File: config.mk
export PLATFORM = ihp-sg13g2
export DESIGN_NAME = fb_pixel_writer
export DESIGN_NICKNAME = d
export VERILOG_FILES = /design/src/rtl/fb_pixel_writer_pkg.sv /design/src/rtl/fb_addr_calc.sv /design/src/rtl/fb_pixel_writer.sv
export SDC_FILE = /design/constraint.sdc
export NUM_CORES = 1
export LEC_CHECK = 0
export BUFFER_PORTS_ARGS = -buffer_cell sg13g2_buf_1
export CAP_MARGIN = 20
export CORE_UTILIZATION = 55
export DETAILED_ROUTE_END_ITERATION = 16
export PLACE_DENSITY = 0.78
export SKIP_CTS_REPAIR_TIMING = 1
export SLEW_MARGIN = 10
export SYNTH_ARGS = -nofsm -noshare
export SYNTH_HDL_FRONTEND = slang
export SYNTH_HIERARCHICAL = 1
export SYNTH_SLANG_ARGS = --single-unit
export TNS_END_PERCENT = 1
File: constraint.sdc
create_clock -name clk -period 1.8 [get_ports clk]
set_input_delay 0.18 -clock clk [delete_from_list [all_inputs] [get_ports clk]]
set_output_delay 0.18 -clock clk [all_outputs]
set_load 0.02 [all_outputs]
File: src/rtl/fb_pixel_writer_pkg.sv
// Shared definitions for the framebuffer write port: geometry, bus widths, FSM states.
// Latency: n/a (types and constants only).
// Backpressure: n/a.
package fb_pixel_writer_pkg;

  localparam int PIXEL_SIZE = 8;    // RRRGGGBB
  localparam int FB_WIDTH   = 640;  // default visible pixels per line
  localparam int FB_HEIGHT  = 480;  // default visible lines per frame
  localparam int ADR_BITS   = 26;   // word address, MemAdr[26:1]
  localparam int COORD_BITS = 11;   // x / y coordinate width

  // Write-side bus FSM encodings
  typedef enum logic [1:0] {
    FBW_IDLE  = 2'd0,
    FBW_SETUP = 2'd1,
    FBW_WRITE = 2'd2,
    FBW_HOLD  = 2'd3
  } fbwState_t;

  // A pixel occupies the low byte of a RAM word; the upper byte lane is never enabled.
  function automatic logic [15:0] pixelWord(input logic [PIXEL_SIZE-1:0] colour);
    return {8'h00, colour};
  endfunction

endpackage

File: src/rtl/fb_addr_calc.sv
// Linear framebuffer address y*WIDTH+x, registered on load, with a combinational range check.
// Latency: 1 clock from load to adr; inRange is same-cycle.
// Backpressure: none; caller decides when to load.
// Ports: clk, resetn (sync, active low), load, x, y -> inRange (comb), adr (registered).
module fb_addr_calc
  import fb_pixel_writer_pkg::*;
#(
  parameter int WIDTH  = FB_WIDTH,
  parameter int HEIGHT = FB_HEIGHT
) (
  input  logic                  clk,
  input  logic                  resetn,
  input  logic                  load,
  input  logic [COORD_BITS-1:0] x,
  input  logic [COORD_BITS-1:0] y,
  output logic                  inRange,
  output logic [ADR_BITS-1:0]   adr
);

  localparam logic [COORD_BITS:0] WIDTH_L  = (COORD_BITS+1)'(WIDTH);
  localparam logic [COORD_BITS:0] HEIGHT_L = (COORD_BITS+1)'(HEIGHT);
  localparam logic [ADR_BITS-1:0] WIDTH_A  = ADR_BITS'(WIDTH);

  // Extra top bit so a WIDTH/HEIGHT equal to 2**COORD_BITS still compares correctly.
  assign inRange = ({1'b0, x} < WIDTH_L) && ({1'b0, y} < HEIGHT_L);

  always_ff @(posedge clk) begin
    if (!resetn) begin
      adr <= '0;
    end else if (load) begin
      adr <= {{(ADR_BITS-COORD_BITS){1'b0}}, y} * WIDTH_A
           + {{(ADR_BITS-COORD_BITS){1'b0}}, x};
    end
  end

endmodule

File: src/rtl/fb_pixel_writer.sv
// Framebuffer write port: single pixel writes or whole-frame fill as async cellular-RAM write cycles.
// Latency: accept at edge N -> SETUP N+1, MemWR low N+2..N+1+WE_CYCLES, HOLD, ready again N+3+WE_CYCLES.
// Backpressure: pix_ready low while a cycle or fill is active, or while the display is not blanking.
// Ports: clk, resetn (sync, active low), blank, pix_valid/pix_ready/pix_x/pix_y/pix_data,
//        fill_start/fill_color, busy, oob (sticky), RAM bus: mem_adr, mem_dq_out, mem_dq_oe,
//        mem_wr_n, mem_oe_n, ram_cs_n, ram_lb_n, ram_ub_n. MemDB tri-state lives in the chip top.
module fb_pixel_writer
  import fb_pixel_writer_pkg::*;
#(
  parameter int WIDTH     = FB_WIDTH,
  parameter int HEIGHT    = FB_HEIGHT,
  parameter int WE_CYCLES = 2
) (
  input  logic                  clk,
  input  logic                  resetn,
  input  logic                  blank,
  input  logic                  pix_valid,
  output logic                  pix_ready,
  input  logic [COORD_BITS-1:0] pix_x,
  input  logic [COORD_BITS-1:0] pix_y,
  input  logic [PIXEL_SIZE-1:0] pix_data,
  input  logic                  fill_start,
  input  logic [PIXEL_SIZE-1:0] fill_color,
  output logic                  busy,
  output logic                  oob,
  output logic [ADR_BITS-1:0]   mem_adr,
  output logic [15:0]           mem_dq_out,
  output logic                  mem_dq_oe,
  output logic                  mem_wr_n,
  output logic                  mem_oe_n,
  output logic                  ram_cs_n,
  output logic                  ram_lb_n,
  output logic                  ram_ub_n
);

  localparam int                  FB_WORDS = WIDTH * HEIGHT;
  localparam logic [ADR_BITS-1:0] LAST_ADR = ADR_BITS'(FB_WORDS - 1);
  localparam int                  WCW      = (WE_CYCLES > 1) ? $clog2(WE_CYCLES) : 1;
  localparam logic [WCW-1:0]      WE_LAST  = WCW'(WE_CYCLES - 1);

  fbwState_t             state;
  logic                  fillActive;
  logic                  fillMode;    // current/last bus cycle came from the fill engine
  logic [PIXEL_SIZE-1:0] fillColour;
  logic [ADR_BITS-1:0]   fillCnt;
  logic [ADR_BITS-1:0]   fillAdr;
  logic [ADR_BITS-1:0]   calcAdr;
  logic                  inRange;
  logic [WCW-1:0]        weCnt;
  logic                  pixAccept;
  logic                  fillStartOk;

  assign pix_ready   = (state == FBW_IDLE) && blank && !fillActive;
  assign fillStartOk = fill_start && (state == FBW_IDLE) && !fillActive;
  // A fill request in the same cycle takes priority over a pending pixel.
  assign pixAccept   = pix_valid && pix_ready && !fill_start;
  assign busy        = fillActive || (state != FBW_IDLE);

  // Both address sources are registers, so the mux keeps mem_adr stable and held in IDLE.
  assign mem_adr  = fillMode ? fillAdr : calcAdr;
  assign mem_oe_n = 1'b1;
  assign ram_ub_n = 1'b1;

  fb_addr_calc #(
    .WIDTH  (WIDTH),
    .HEIGHT (HEIGHT)
  ) u_addrCalc (
    .clk     (clk),
    .resetn  (resetn),
    .load    (pixAccept && inRange),
    .x       (pix_x),
    .y       (pix_y),
    .inRange (inRange),
    .adr     (calcAdr)
  );

  always_ff @(posedge clk) begin
    if (!resetn) begin
      state      <= FBW_IDLE;
      fillActive <= 1'b0;
      fillMode   <= 1'b0;
      fillColour <= '0;
      fillCnt    <= '0;
      fillAdr    <= '0;
      weCnt      <= '0;
      oob        <= 1'b0;
      mem_dq_out <= '0;
      mem_dq_oe  <= 1'b0;
      mem_wr_n   <= 1'b1;
      ram_cs_n   <= 1'b1;
      ram_lb_n   <= 1'b1;
    end else begin
      case (state)
        FBW_IDLE: begin
          if (fillStartOk) begin
            fillActive <= 1'b1;
            fillCnt    <= '0;
            fillColour <= fill_color;
          end else if (fillActive && blank) begin
            fillMode   <= 1'b1;
            fillAdr    <= fillCnt;
            mem_dq_out <= pixelWord(fillColour);
            state      <= FBW_SETUP;
            ram_cs_n   <= 1'b0;
            ram_lb_n   <= 1'b0;
            mem_dq_oe  <= 1'b1;
          end else if (pixAccept) begin
            if (inRange) begin
              fillMode   <= 1'b0;
              mem_dq_out <= pixelWord(pix_data);
              state      <= FBW_SETUP;
              ram_cs_n   <= 1'b0;
              ram_lb_n   <= 1'b0;
              mem_dq_oe  <= 1'b1;
            end else begin
              oob <= 1'b1;  // request is consumed but never reaches the bus
            end
          end
        end
        FBW_SETUP: begin
          state    <= FBW_WRITE;
          mem_wr_n <= 1'b0;
          weCnt    <= '0;
        end
        FBW_WRITE: begin
          if (weCnt == WE_LAST) begin
            state    <= FBW_HOLD;
            mem_wr_n <= 1'b1;
          end else begin
            weCnt <= weCnt + 1'b1;
          end
        end
        FBW_HOLD: begin
          state     <= FBW_IDLE;
          ram_cs_n  <= 1'b1;
          ram_lb_n  <= 1'b1;
          mem_dq_oe <= 1'b0;
          if (fillMode && fillActive) begin
            if (fillCnt == LAST_ADR) fillActive <= 1'b0;
            else                     fillCnt    <= fillCnt + 1'b1;
          end
        end
        default: state <= FBW_IDLE;
      endcase
    end
  end

endmodule
# After elaboration in Yosys (flattened, before gate mapping)
# Index checks and enable logic that the tools add are counted.
dict set report totals {
  inputBits 43
  wordCells 95
  output_inout_bits 51
  ff_bits 111
}
dict set report classes {
  multipliers 1
  n_lt_le_gt_ge 2
  n_addsub 3
  n_eq_ne 12
  n_reduce_logical 28
  bitwise_logic 3
  muxes 33
}
# op count
set ops {}
lappend ops {{$mux W26} 4}
lappend ops {{$pmux W26 S2} 1}
lappend ops {{$mux W16} 3}
lappend ops {{$add A26 B1 Y26 const B} 1}
lappend ops {{$eq A26 B19 Y1 const B} 1}
lappend ops {{$add A21 B11 Y22} 1}
lappend ops {{$reduce_and A4 Y1} 5}
lappend ops {{$mul A11 B3 Y14 const B} 1}
lappend ops {{$mux W1} 14}
lappend ops {{$ne A2 B2 Y1 const B} 6}
lappend ops {{$lt A11 B10 Y1 const B} 1}
lappend ops {{$lt A11 B9 Y1 const B} 1}
lappend ops {{$logic_and A1 B1 Y1} 10}
lappend ops {{$mux W2} 5}
lappend ops {{$pmux W1 S2} 5}
lappend ops {{$reduce_bool A2 Y1} 5}
lappend ops {{$pmux W2 S4} 1}
lappend ops {{$ne A3 B2 Y1 const B} 2}
lappend ops {{$reduce_and A5 Y1} 1}
lappend ops {{$eq A2 B2 Y1 const B} 2}
lappend ops {{$reduce_and A2 Y1} 2}
lappend ops {{$not A1 Y1} 3}
lappend ops {{$reduce_and A3 Y1} 1}
lappend ops {{$eq A2 B1 Y1 const B} 1}
lappend ops {{other kinds (4)} 5}

# Longest topological paths before layout
# Gate-level depths: netlist of run 1.
dict set report depth {
  ltp_word 9
  depth_mapped 11
  mapped_depth_nobuf 9
}

# Modules after synthesis
# The synthesis of run 1 kept the hierarchy.
# module area_per_inst_um2 cells_each seq_area_each_um2 instances
set by_module_without_submodules {}
lappend by_module_without_submodules {fb_pixel_writer 8065.0 457 3772.1 1}
lappend by_module_without_submodules {fb_addr_calc 3614.1 272 1028.8 1}

# Worst setup path before layout of run 1
# Ideal clock, no wire load.
dict set report synth_timing {
  path_kind {input port to flip-flop}
  from {input pix_y[1]}
  to {register u_addrCalc.adr[19]}
  required_ns 1.680
  n_path_buf 1
  path_stages 10
  arrival_time_ns 1.411
  slack_ns 0.268
  setup_time_ns 0.120
  path_cell_list {buf_8 > xor2_1 > xnor2_1 > nor4_1 > nor3_2 > nand4_1 > nor3_2 > nand3_1 > or3_1 > nand3_1}
}
dict set report synth_via {
  elab_chain_cells 3
  word_cells_on_any_way 5
  cone_classes {add/sub: 1; mul: 1; order compare: 1; reduce/logical: 2}
}
# element line
set synth_lines {}
lappend synth_lines {{from (decl)} fb_pixel_writer.sv:20} ;# input logic [COORD_BITS-1:0] pix_y,
lappend synth_lines {{branches (longest 3 deep; another with $add A21 B11 Y22)} --}
lappend synth_lines {{to (signal assigned)} fb_addr_calc.sv:31} ;# adr <= {{(ADR_BITS-COORD_BITS){1'b0}}, y} * WIDTH_A
lappend synth_lines {{to (decl)} fb_addr_calc.sv:17} ;# output logic [ADR_BITS-1:0] adr
# Several ways; the timed one is not identified.
# A chain may end at the register's enable or synchronous reset.

# Worst setup path in the final report of run 1
dict set report layout_timing {
  from {register fillMode}
  to {output mem_adr[3]}
}
dict set report layout_via {
  elab_chain_cells 1
}
# element line
set layout_lines {}
lappend layout_lines {{from (decl)} fb_pixel_writer.sv:43} ;# logic fillMode;
lappend layout_lines {{from (signal assigned)} fb_pixel_writer.sv:81} ;# fillMode <= 1'b0;
lappend layout_lines {{from (signal assigned)} fb_pixel_writer.sv:100} ;# fillMode <= 1'b1;
lappend layout_lines {{from (signal assigned)} fb_pixel_writer.sv:109} ;# fillMode <= 1'b0;
lappend layout_lines {{$mux W26} fb_pixel_writer.sv:60} ;# assign mem_adr = fillMode ? fillAdr : calcAdr;
lappend layout_lines {{to (decl)} fb_pixel_writer.sv:26} ;# output logic [ADR_BITS-1:0] mem_adr,
# No other way between the ends.

==> results of run 1 <==
[state kept, by name, indices dropped and copies added (netlist names)]
name,flops
mem_dq_out,8
fillCnt,26
mem_dq_oe,1
oob,1
fillColour,8
fillMode,1
mem_wr_n,1
ram_lb_n,1
u_addrCalc/adr,21
fillAdr,26
fillActive,1
weCnt,1
state,2
[final timing paths]
kind / startpoint / to / slack (ns)
max: fillMode$_SDFFE_PN0P_ / mem_adr[3] / 0.18
min: fill_color[1] / fillColour[1]$_SDFFE_PN0P_ / 0.05
max reg2reg: fillCnt[20]$_SDFFE_PN0P_ / fillCnt[21]$_SDFFE_PN0P_ / 0.21
min reg2reg: fillColour[4]$_SDFFE_PN0P_ / fillColour[4]$_SDFFE_PN0P_ / 0.30
[through the flow]
step / std cells / util / instance area [um2]
2_1_floorplan: 838 / - / 12470
3_3_place_gp: 922 / 0.6163 / 12880
3_5_place_dp: 922 / 0.6163 / 12880
6_report: 953 / 0.6558 / 13700
4_1_cts: 953 / 0.6558 / 13700
5_1_grt: 953 / 0.6558 / 13700
[kinds of logic after synthesis]
family / count (synthesis) / share of synthesized area
xor+xnor: 33 / 0.04101
buf+inv: 94 / 0.08016
simple gates: 298 / 0.2333
flops: 98 / 0.4111
compound gates: 111 / 0.09040
other cells: 4 / 0.002486
mux: 91 / 0.1415
[synthesized netlist by cell type, types with 5 or more instances]
cell type / n
dfrbpq_1: 98
nand2b_1: 12
nor2_1: 64
a21oi_1: 58
nand4_1: 17
buf_2: 11
nor4_1: 6
buf_4: 8
mux2_1: 90
and4_1: 7
nand2_1: 45
inv_1: 20
xor2_1: 8
xnor2_1: 25
buf_8: 13
nand3_1: 19
and2_1: 74
nor3_2: 7
nor2b_1: 6
o21ai_1: 38
buf_1: 42
a21o_1: 8
a22oi_1: 5
nor3_1: 18
[critical path, stage by stage, from the launching register on]
cell and delay (ns):
dfrbpq_1 0.28, buf_1 0.25, buf_1 0.28, mux2_1 0.22, buf_1 0.12
[power groups by stage]
stage          Clock [uW]  Combinational (uW)  Sequential (uW)
5_1_grt              2140                 591             3010
2_1_floorplan           0                 403             3030
3_5_place_dp            0                 526             3030
3_3_place_gp            0                 518             3030
6_report             2010                 533             3010
4_1_cts              2040                 528             3010
[metal layers]
layer   vias to the layer above  GRT usage
Metal5                        -          0
Metal4                        0   0.002872
Metal3                      108     0.1300
Metal2                     2345     0.2304
Metal1                     2868          -
[final cells by class]
| class | instances | area share |
|---|---|---|
| multi-input combinational | 533 | 0.4316 |
| sequential | 98 | 0.3504 |
| timing repair buffer | 158 | 0.08992 |
| tie | 113 | 0.05986 |
| clock buffer | 17 | 0.05469 |
| inverter | 20 | 0.007946 |
| clock inverter | 14 | 0.005562 |
==> results.toml, run 1 <==
[yosys]
ys_ff_latch = 98
synthesis.area_mm2 = 0.01168
synthDistinctLibCells = 37
netlist.area_leader.share = 0.4111
ys_warn_count = 4
synth_top_area_cell = "dfrbpq_1"
ys_seq_area_frac = 0.4111
ys.flop_type = "dfrbpq_1"
synthTopCellsByArea = "dfrbpq_1, mux2_1, and2_1"
syn_area_per_cell_um2 = 16.02
synth_cells = 729

[placed_design]
dp_hpwl_mm = 16.41
gp_congestion = 0.5312
port_buffers = 83
post-place-ws_ns = 0.01187

[timing]
setup_viol = 0
holdWs_ns = 0.04978
rsz0062_at_grt = "no"
fmax_ghz = 0.6184
tightest_slew_ns = 0.3438
relSlewSlack = 0.8629
period_needed_ns = 1.617
finalWorstSetupSlack_ns = 0.1830
drv_fanout = 1
slew_violations = 0
final_hold_viol_count = 0
post-route-period-util = 0.8983
finClkSkew_ns = 0.008798
timing.setup.tns_ns = 0

[cells_and_area]
seqCellArea_mm2 = 0.004801
final_nets = 984
drive_gt1_frac = 0.05037
multiInputGateArea_mm2 = 0.005913
antenna_cells = 0
nFillCells = 1089
layout_common_cells = "buf_1, tiehi, dfrbpq_1"
final_common_cell = "buf_1"
synthToLayoutAreaGrowth_pct = 17.31

[global_route]
grt_pass1_wl_mm = 33.85
grt_pass1_vias = 5484
grt-ovfl-total = 0
grt_max_degree = 17
track_usage = 0.08780
antenna_found_initial = 0

[drt]
firstDrtPassIters = 4
ant_nets = 0
via_count = 5321
drc = 0
routed.top_layer = "Metal4"
wirelength_metal2_mm = 11.21
routed_wl_mm = 20.70
viasPerCell = 5.583
wl_per_cell_um = 21.72
drt_iter0_markers = 385
routed-wl-metal4_um = 618
wl_metal3_mm = 8.863

[pwr]
p_leak_uw = 0.5140
power.internal_uw = 4559
ir_drop_uv = 11340
comb_power_share = 0.096
finalPower_uw = 5553
p_sw_uw = 993.1
powerDensity_mw_per_mm2 = 405.3
clockPowerShare = 0.363
p_sw_frac = 0.1788
p_seq_frac = 0.541

[clock_tree]
clkSinkCount = 98
clock-root-buffer = "buf_8"
htreeDepth = 4
cts-buffers-inserted = 17
clk-insertion-delay-late_ns = 0.30
clk_pin_slew_ns = 0.03
tritoncts = "built"
cts_buffer_depth = 2

[floorplanning]
die_w_um = 180.7
tap_cells = 0
core_mm2 = 0.02089
ios = 94
die_y_um = 180.7
num_rows = 38
initial_core_util = 0.5591
dieArea_mm2 = 0.03266

[setup_path]
critPathKind = "reg2out"
cp.required_ns = 1.62
crit_fanout = 8
cp-start-kind = "flip-flop"
arrival_ns = 1.44
reg2reg_depth = 7
crit_path_end_kind = "primary output"

[hold_path]
hp-class = "in2reg"
whs_path_depth = 3

[outcome]
status = "complete, but fails checks"
violations = "fanout limit"

[flow_run]
drv_cap = 0
Note: power is estimated with default switching activity, not from simulation.
==> run 2, diff against run 1 <==
--- a/config.mk
+++ b/config.mk
@@ -8,8 +8,9 @@
 export BUFFER_PORTS_ARGS = -buffer_cell sg13g2_buf_1
 export CAP_MARGIN = 20
 export CORE_UTILIZATION = 55
+export CTS_CLUSTER_DIAMETER = 150
 export DETAILED_ROUTE_END_ITERATION = 16
-export PLACE_DENSITY = 0.78
+export PLACE_DENSITY = 0.81
 export SKIP_CTS_REPAIR_TIMING = 1
 export SLEW_MARGIN = 10
 export SYNTH_ARGS = -nofsm -noshare
==> run 2 against run 1 <==
The flow still finishes with violations (fanout limit). Via count increased by 0.30%. Critical path depth unchanged. Largest cell class unchanged. Largest power group unchanged. Wire length decreased by 0.40%. Count of clock-buffer cells in the layout unchanged. Die area unchanged.
==> results.toml, run 2 (synthesis results as in run 1) <==
[cells_and_area]
antenna_cells = 0
synthToLayoutAreaGrowth_pct = 17.04
drive_gt1_frac = 0.05274
final_common_cell = "buf_1"
layout_common_cells = "buf_1, tiehi, dfrbpq_1"
nFillCells = 1070
reg_top3 = "fillAdr x26, fillCnt x26, u_addrCalc/adr x21"
postLayoutCoreUtil = 0.6543
final_nets = 979

[drt]
drt_iter0_markers = 276
firstDrtPassIters = 5
wl_per_cell_um = 21.74
ant_nets = 0
drc = 0
viasPerCell = 5.630
routed_wl_mm = 20.61
via_count = 5337

[pwr]
p_sw_frac = 0.1783
comb_power_share = 0.095
clockPowerShare = 0.364
p_sw_uw = 989.9
p_leak_uw = 0.5191
p_seq_frac = 0.541
powerDensity_mw_per_mm2 = 406.1
ir_drop_uv = 4621
power.internal_uw = 4560

[timing]
finClkSkew_ns = 0.004651
timing.setup.tns_ns = 0
relSlewSlack = 0.8121
drv_fanout = 1
setup_viol = 0
slew_violations = 0
fmax_ghz = 0.6218
final_hold_viol_count = 0
tightest_slew_ns = 0.4712
rsz0062_at_grt = "no"
post-route-period-util = 0.8934
period_needed_ns = 1.608

[clock_tree]
cts-buffers-inserted = 17
cts_buffer_depth = 2
clk-insertion-delay-late_ns = 0.29
htreeDepth = 4
tritoncts = "built"
clkSinkCount = 98
clk_pin_slew_ns = 0.03
clock-root-buffer = "buf_8"

[setup_path]
critPathMaxStageDelay_ns = 0.27
rr_endpoint = "fillCnt[5]$_SDFFE_PN0P_"
crit_fanout = 8
cpMostUsedCell = "buf_1"
reg2reg_depth = 6
rrSetupSlack_ns = 0.25
cp-start-kind = "flip-flop"
startpoint = "fillMode$_SDFFE_PN0P_"
crit_path_end_kind = "primary output"
critPathCapture = "mem_adr[2]"
crit_chain = "buf_1 > buf_1 > mux2_1 > buf_1"
cp.buffers_inverters = 3
arrival_ns = 1.43
cp.required_ns = 1.62
critPathKind = "reg2out"
path_depth = 4
critPathTopFamily = "buffers and inverters"
crit_slowest_cell = "dfrbpq_1"
reg2reg_from = "fillCnt[2]$_SDFFE_PN0P_"

[global_route]
antenna_found_initial = 0
track_usage = 0.08622
grt_pass1_vias = 5321
grt-ovfl-total = 0
grt_pass1_wl_mm = 33.47
grt_max_degree = 17

[hold_path]
hp-class = "in2reg"
worstHoldStart = "fill_color[7]"

[flow_run]
drv_cap = 0

[floorplanning]
tap_cells = 0
die_y_um = 180.7
dieArea_mm2 = 0.03266
num_rows = 38
core_mm2 = 0.02089
ios = 94
die_w_um = 180.7
initial_core_util = 0.5591

[outcome]
status = "complete, but fails checks"
violations = "fanout limit"

[placed_design]
port_buffers = 83
dp_hpwl_mm = 16.14
gp_congestion = 0.5052
[run 2: cell types whose count changed in the layout (fill, tap and decap cells not counted), sizes merged]
cell,delta
buf,-5
[run 2: layout make-up]
cell class	instances	area (um2)	share of cell area
Clock buffer	17	749.3	0.05482
Clock inverter	14	76.20	0.005575
Inverter	20	108.9	0.007964
Multi-Input combinational cell	533	5913	0.4326
Sequential cell	98	4801	0.3512
Tie cell	113	820.1	0.05999
Timing Repair Buffer	153	1201	0.08787
[run 2: metrics by stage]
stage	area [um2]	setup slack, ns	power (uW)	std cells	hold slack [ns]
detailed placement	12840	0.02578	3553	917	0.2905
CTS	13670	0.1686	5576	948	0.03594
finish	13670	0.1918	5551	948	0.05176
floorplan	12470	0.2683	3438	838	0.2728
global placement	12840	0.08326	3546	917	0.2857
global route	13670	0.07805	5734	948	0.02785
[run 2: worst min-delay path by stage]
| stage | to | slack [ns] | cells past startpoint |
|---|---|---|---|
| finish | fillColour[7]$_SDFFE_PN0P_ | 0.05 | 3 |
| global route | fillColour[0]$_SDFFE_PN0P_ | 0.03 | 3 |
| CTS | fillColour[7]$_SDFFE_PN0P_ | 0.04 | 3 |
| detailed placement | fillColour[3]$_SDFFE_PN0P_ | 0.29 | 2 |
| global placement | fillColour[7]$_SDFFE_PN0P_ | 0.29 | 2 |
| floorplan | fillCnt[11]$_SDFFE_PN0P_ | 0.27 | 2 |
[run 2: per-layer routing]
metal | vias up | global-route usage | wire length [um]
Metal2 | 2322 | 0.2286 | 11260
Metal5 | - | 0 | 0
Metal3 | 161 | 0.1265 | 8590
Metal1 | 2854 | - | -
Metal4 | 0 | 0.001914 | 760
[run 2: worst reg2reg max path: stages, from the launching register on]
cell and delay [ns]:
dfrbpq_1 0.25, and3_1 0.25, nand4_1 0.21, nor3_2 0.28, buf_1 0.21, nor3_1 0.09, mux2_1 0.15
[run 2: power by group through the flow]
stage,clock network [uW],logic (uW),registers (uW)
2_1_floorplan,0,403,3030
3_3_place_gp,0,514,3030
3_5_place_dp,0,520,3030
4_1_cts,2050,524,3010
5_1_grt,2140,588,3010
6_report,2020,527,3010
==> run 3, diff against run 2 <==
==> constraint.sdc (replaced) <==
create_clock -name clk -period 1.9 [get_ports clk]
set_input_delay 0.19 -clock clk [delete_from_list [all_inputs] [get_ports clk]]
set_output_delay 0.19 -clock clk [all_outputs]
set_load 0.02 [all_outputs]
==> run 3 against run 2 <==
The run still ends with fanout limit unresolved. Worst hold slack improved by 0.0095 ns. Highest routed layer is now Metal5. Critical path type is now reg2reg. Sequential power shrank 5%. Count of clock-buffer cells in the layout is the same. Combinational power down 5.1%. Critical path depth increased by 2. Critical endpoint is now fillCnt[25]$_SDFFE_PN0P_. Non-clock buffer count is 3 lower. Sequential cell count unchanged. Clock power fell by 5%. Wire length down 1.2%. Largest power group unchanged. Cell count is 0.32% lower. Global-route usage barely moved.
==> results.toml, run 3 (synthesis results as in run 1) <==
[outcome]
status = "complete, but fails checks"
violations = "fanout limit"

[drt]
drt_iter0_markers = 244
routed-wl-metal4_um = 681
via_count = 5266
wl_metal3_mm = 8.379
wirelength_metal2_mm = 11.30
routed_wl_mm = 20.37
wl_per_cell_um = 21.55
firstDrtPassIters = 5
routed.top_layer = "Metal5"
viasPerCell = 5.572
drc = 0
ant_nets = 0

[clock_tree]
tritoncts = "built"
clkSinkCount = 98
clk-insertion-delay-late_ns = 0.29
clk_pin_slew_ns = 0.03
htreeDepth = 4
cts-buffers-inserted = 17
clock-root-buffer = "buf_8"
cts_buffer_depth = 2

[setup_path]
arrival_ns = 1.75
rrSetupSlack_ns = 0.33
critPathMaxStageDelay_ns = 0.38
critPathKind = "reg2reg"
cp.required_ns = 2.08
startpoint = "fillCnt[20]$_SDFFE_PN0P_"
reg2reg_depth = 6
reg2reg_from = "fillCnt[20]$_SDFFE_PN0P_"
crit_slowest_cell = "o21ai_1"
rr_endpoint = "fillCnt[25]$_SDFFE_PN0P_"
critPathCapture = "fillCnt[25]$_SDFFE_PN0P_"
crit_fanout = 8
cp-start-kind = "flip-flop"
crit_chain = "nor4_2 > nand4_1 > o21ai_1 > buf_2 > a21oi_1 > mux2_1"
crit_path_end_kind = "flip-flop"

[timing]
post-route-period-util = 0.8287
final_hold_viol_count = 0
finClkSkew_ns = 0.004989
period_needed_ns = 1.574
timing.setup.tns_ns = 0
relSlewSlack = 0.8092
drv_fanout = 1
tightest_slew_ns = 0.4783
slew_violations = 0
setup_viol = 0
rsz0062_at_grt = "no"
fmax_ghz = 0.6351

[cells_and_area]
layout_common_cells = "buf_1, tiehi, dfrbpq_1"
seqCellArea_mm2 = 0.004801
final_common_cell = "buf_1"
multiInputGateArea_mm2 = 0.005913
drive_gt1_frac = 0.04550
nFillCells = 1035
postLayoutCoreUtil = 0.6519
synthToLayoutAreaGrowth_pct = 16.61
antenna_cells = 0
final_nets = 976
reg_top3 = "fillAdr x26, fillCnt x26, u_addrCalc/adr x21"

[placed_design]
dp_hpwl_mm = 16.23
gp_congestion = 0.5050
port_buffers = 83

[floorplanning]
ios = 94
die_w_um = 180.7
tap_cells = 0
dieArea_mm2 = 0.03266
num_rows = 38
initial_core_util = 0.5591
die_y_um = 180.7
core_mm2 = 0.02089

[pwr]
p_leak_uw = 0.5337
powerDensity_mw_per_mm2 = 386.1
ir_drop_uv = 7035

[hold_path]
hp-class = "in2reg"

[global_route]
grt_pass1_wl_mm = 33.42
track_usage = 0.08611
grt-ovfl-total = 0
grt_max_degree = 17
antenna_found_initial = 0
grt_pass1_vias = 5372

[flow_run]
drv_cap = 0
## run 3: changes by cell type in the layout (fill, tap and decap cells not counted), sizes merged
cell,change
buf,-3
## run 3: through the flow
| stage | setup WS (ns) | cells | total power, uW | hold WS, ns | area (um2) |
|---|---|---|---|---|---|
| 4_1_cts | 0.3688 | 945 | 5278 | 0.04662 | 13620 |
| 6_report | 0.3255 | 945 | 5258 | 0.06128 | 13620 |
| 5_1_grt | 0.1965 | 945 | 5422 | 0.03393 | 13620 |
| 2_1_floorplan | 0.3583 | 838 | 3257 | 0.2728 | 12470 |
| 3_5_place_dp | 0.1051 | 914 | 3366 | 0.2916 | 12790 |
| 3_3_place_gp | 0.1358 | 914 | 3356 | 0.2860 | 12790 |
## run 3: layer usage
layer | up-vias | track usage
Metal1 | 2845 | -
Metal4 | 2 | 0.001641
Metal2 | 2268 | 0.2310
Metal5 | - | 0
Metal3 | 151 | 0.1245
## run 3: worst min-delay path by stage
stage	startpoint	endpoint	slack, ns	cells past startpoint
finish	fill_color[0]	fillColour[0]$_SDFFE_PN0P_	0.06	3
global route	fill_color[0]	fillColour[0]$_SDFFE_PN0P_	0.03	3
CTS	fill_color[0]	fillColour[0]$_SDFFE_PN0P_	0.05	3
detailed placement	fillColour[0]$_SDFFE_PN0P_	fillColour[0]$_SDFFE_PN0P_	0.29	2
global placement	fillColour[7]$_SDFFE_PN0P_	fillColour[7]$_SDFFE_PN0P_	0.29	2
floorplan	fillCnt[11]$_SDFFE_PN0P_	fillCnt[11]$_SDFFE_PN0P_	0.27	2
## run 3: worst max-delay path: cells and delay by family (launching register included)
family / cells / cell delay (ns)
buffers and inverters: 1 / 0.21
and+or+nand+nor: 2 / 0.40
DFF: 1 / 0.23
muxes: 1 / 0.14
AOI/OAI and AO/OA: 2 / 0.48
## run 3: where the power goes
| part | internal, uW | switching (uW) |
|---|---|---|
| sequential | 2830 | 12.5 |
| combinational | 204 | 297 |
| clock | 1280 | 631 |
| total | 4320 | 940 |
## run 3: cell type report
class | count | share of cell area
timing repair buffer | 150 | 0.08447
sequential | 98 | 0.3525
tie | 113 | 0.06022
clock inverter | 14 | 0.005596
inverter | 20 | 0.007994
multi-input combinational | 533 | 0.4342
clock buffer | 17 | 0.05502
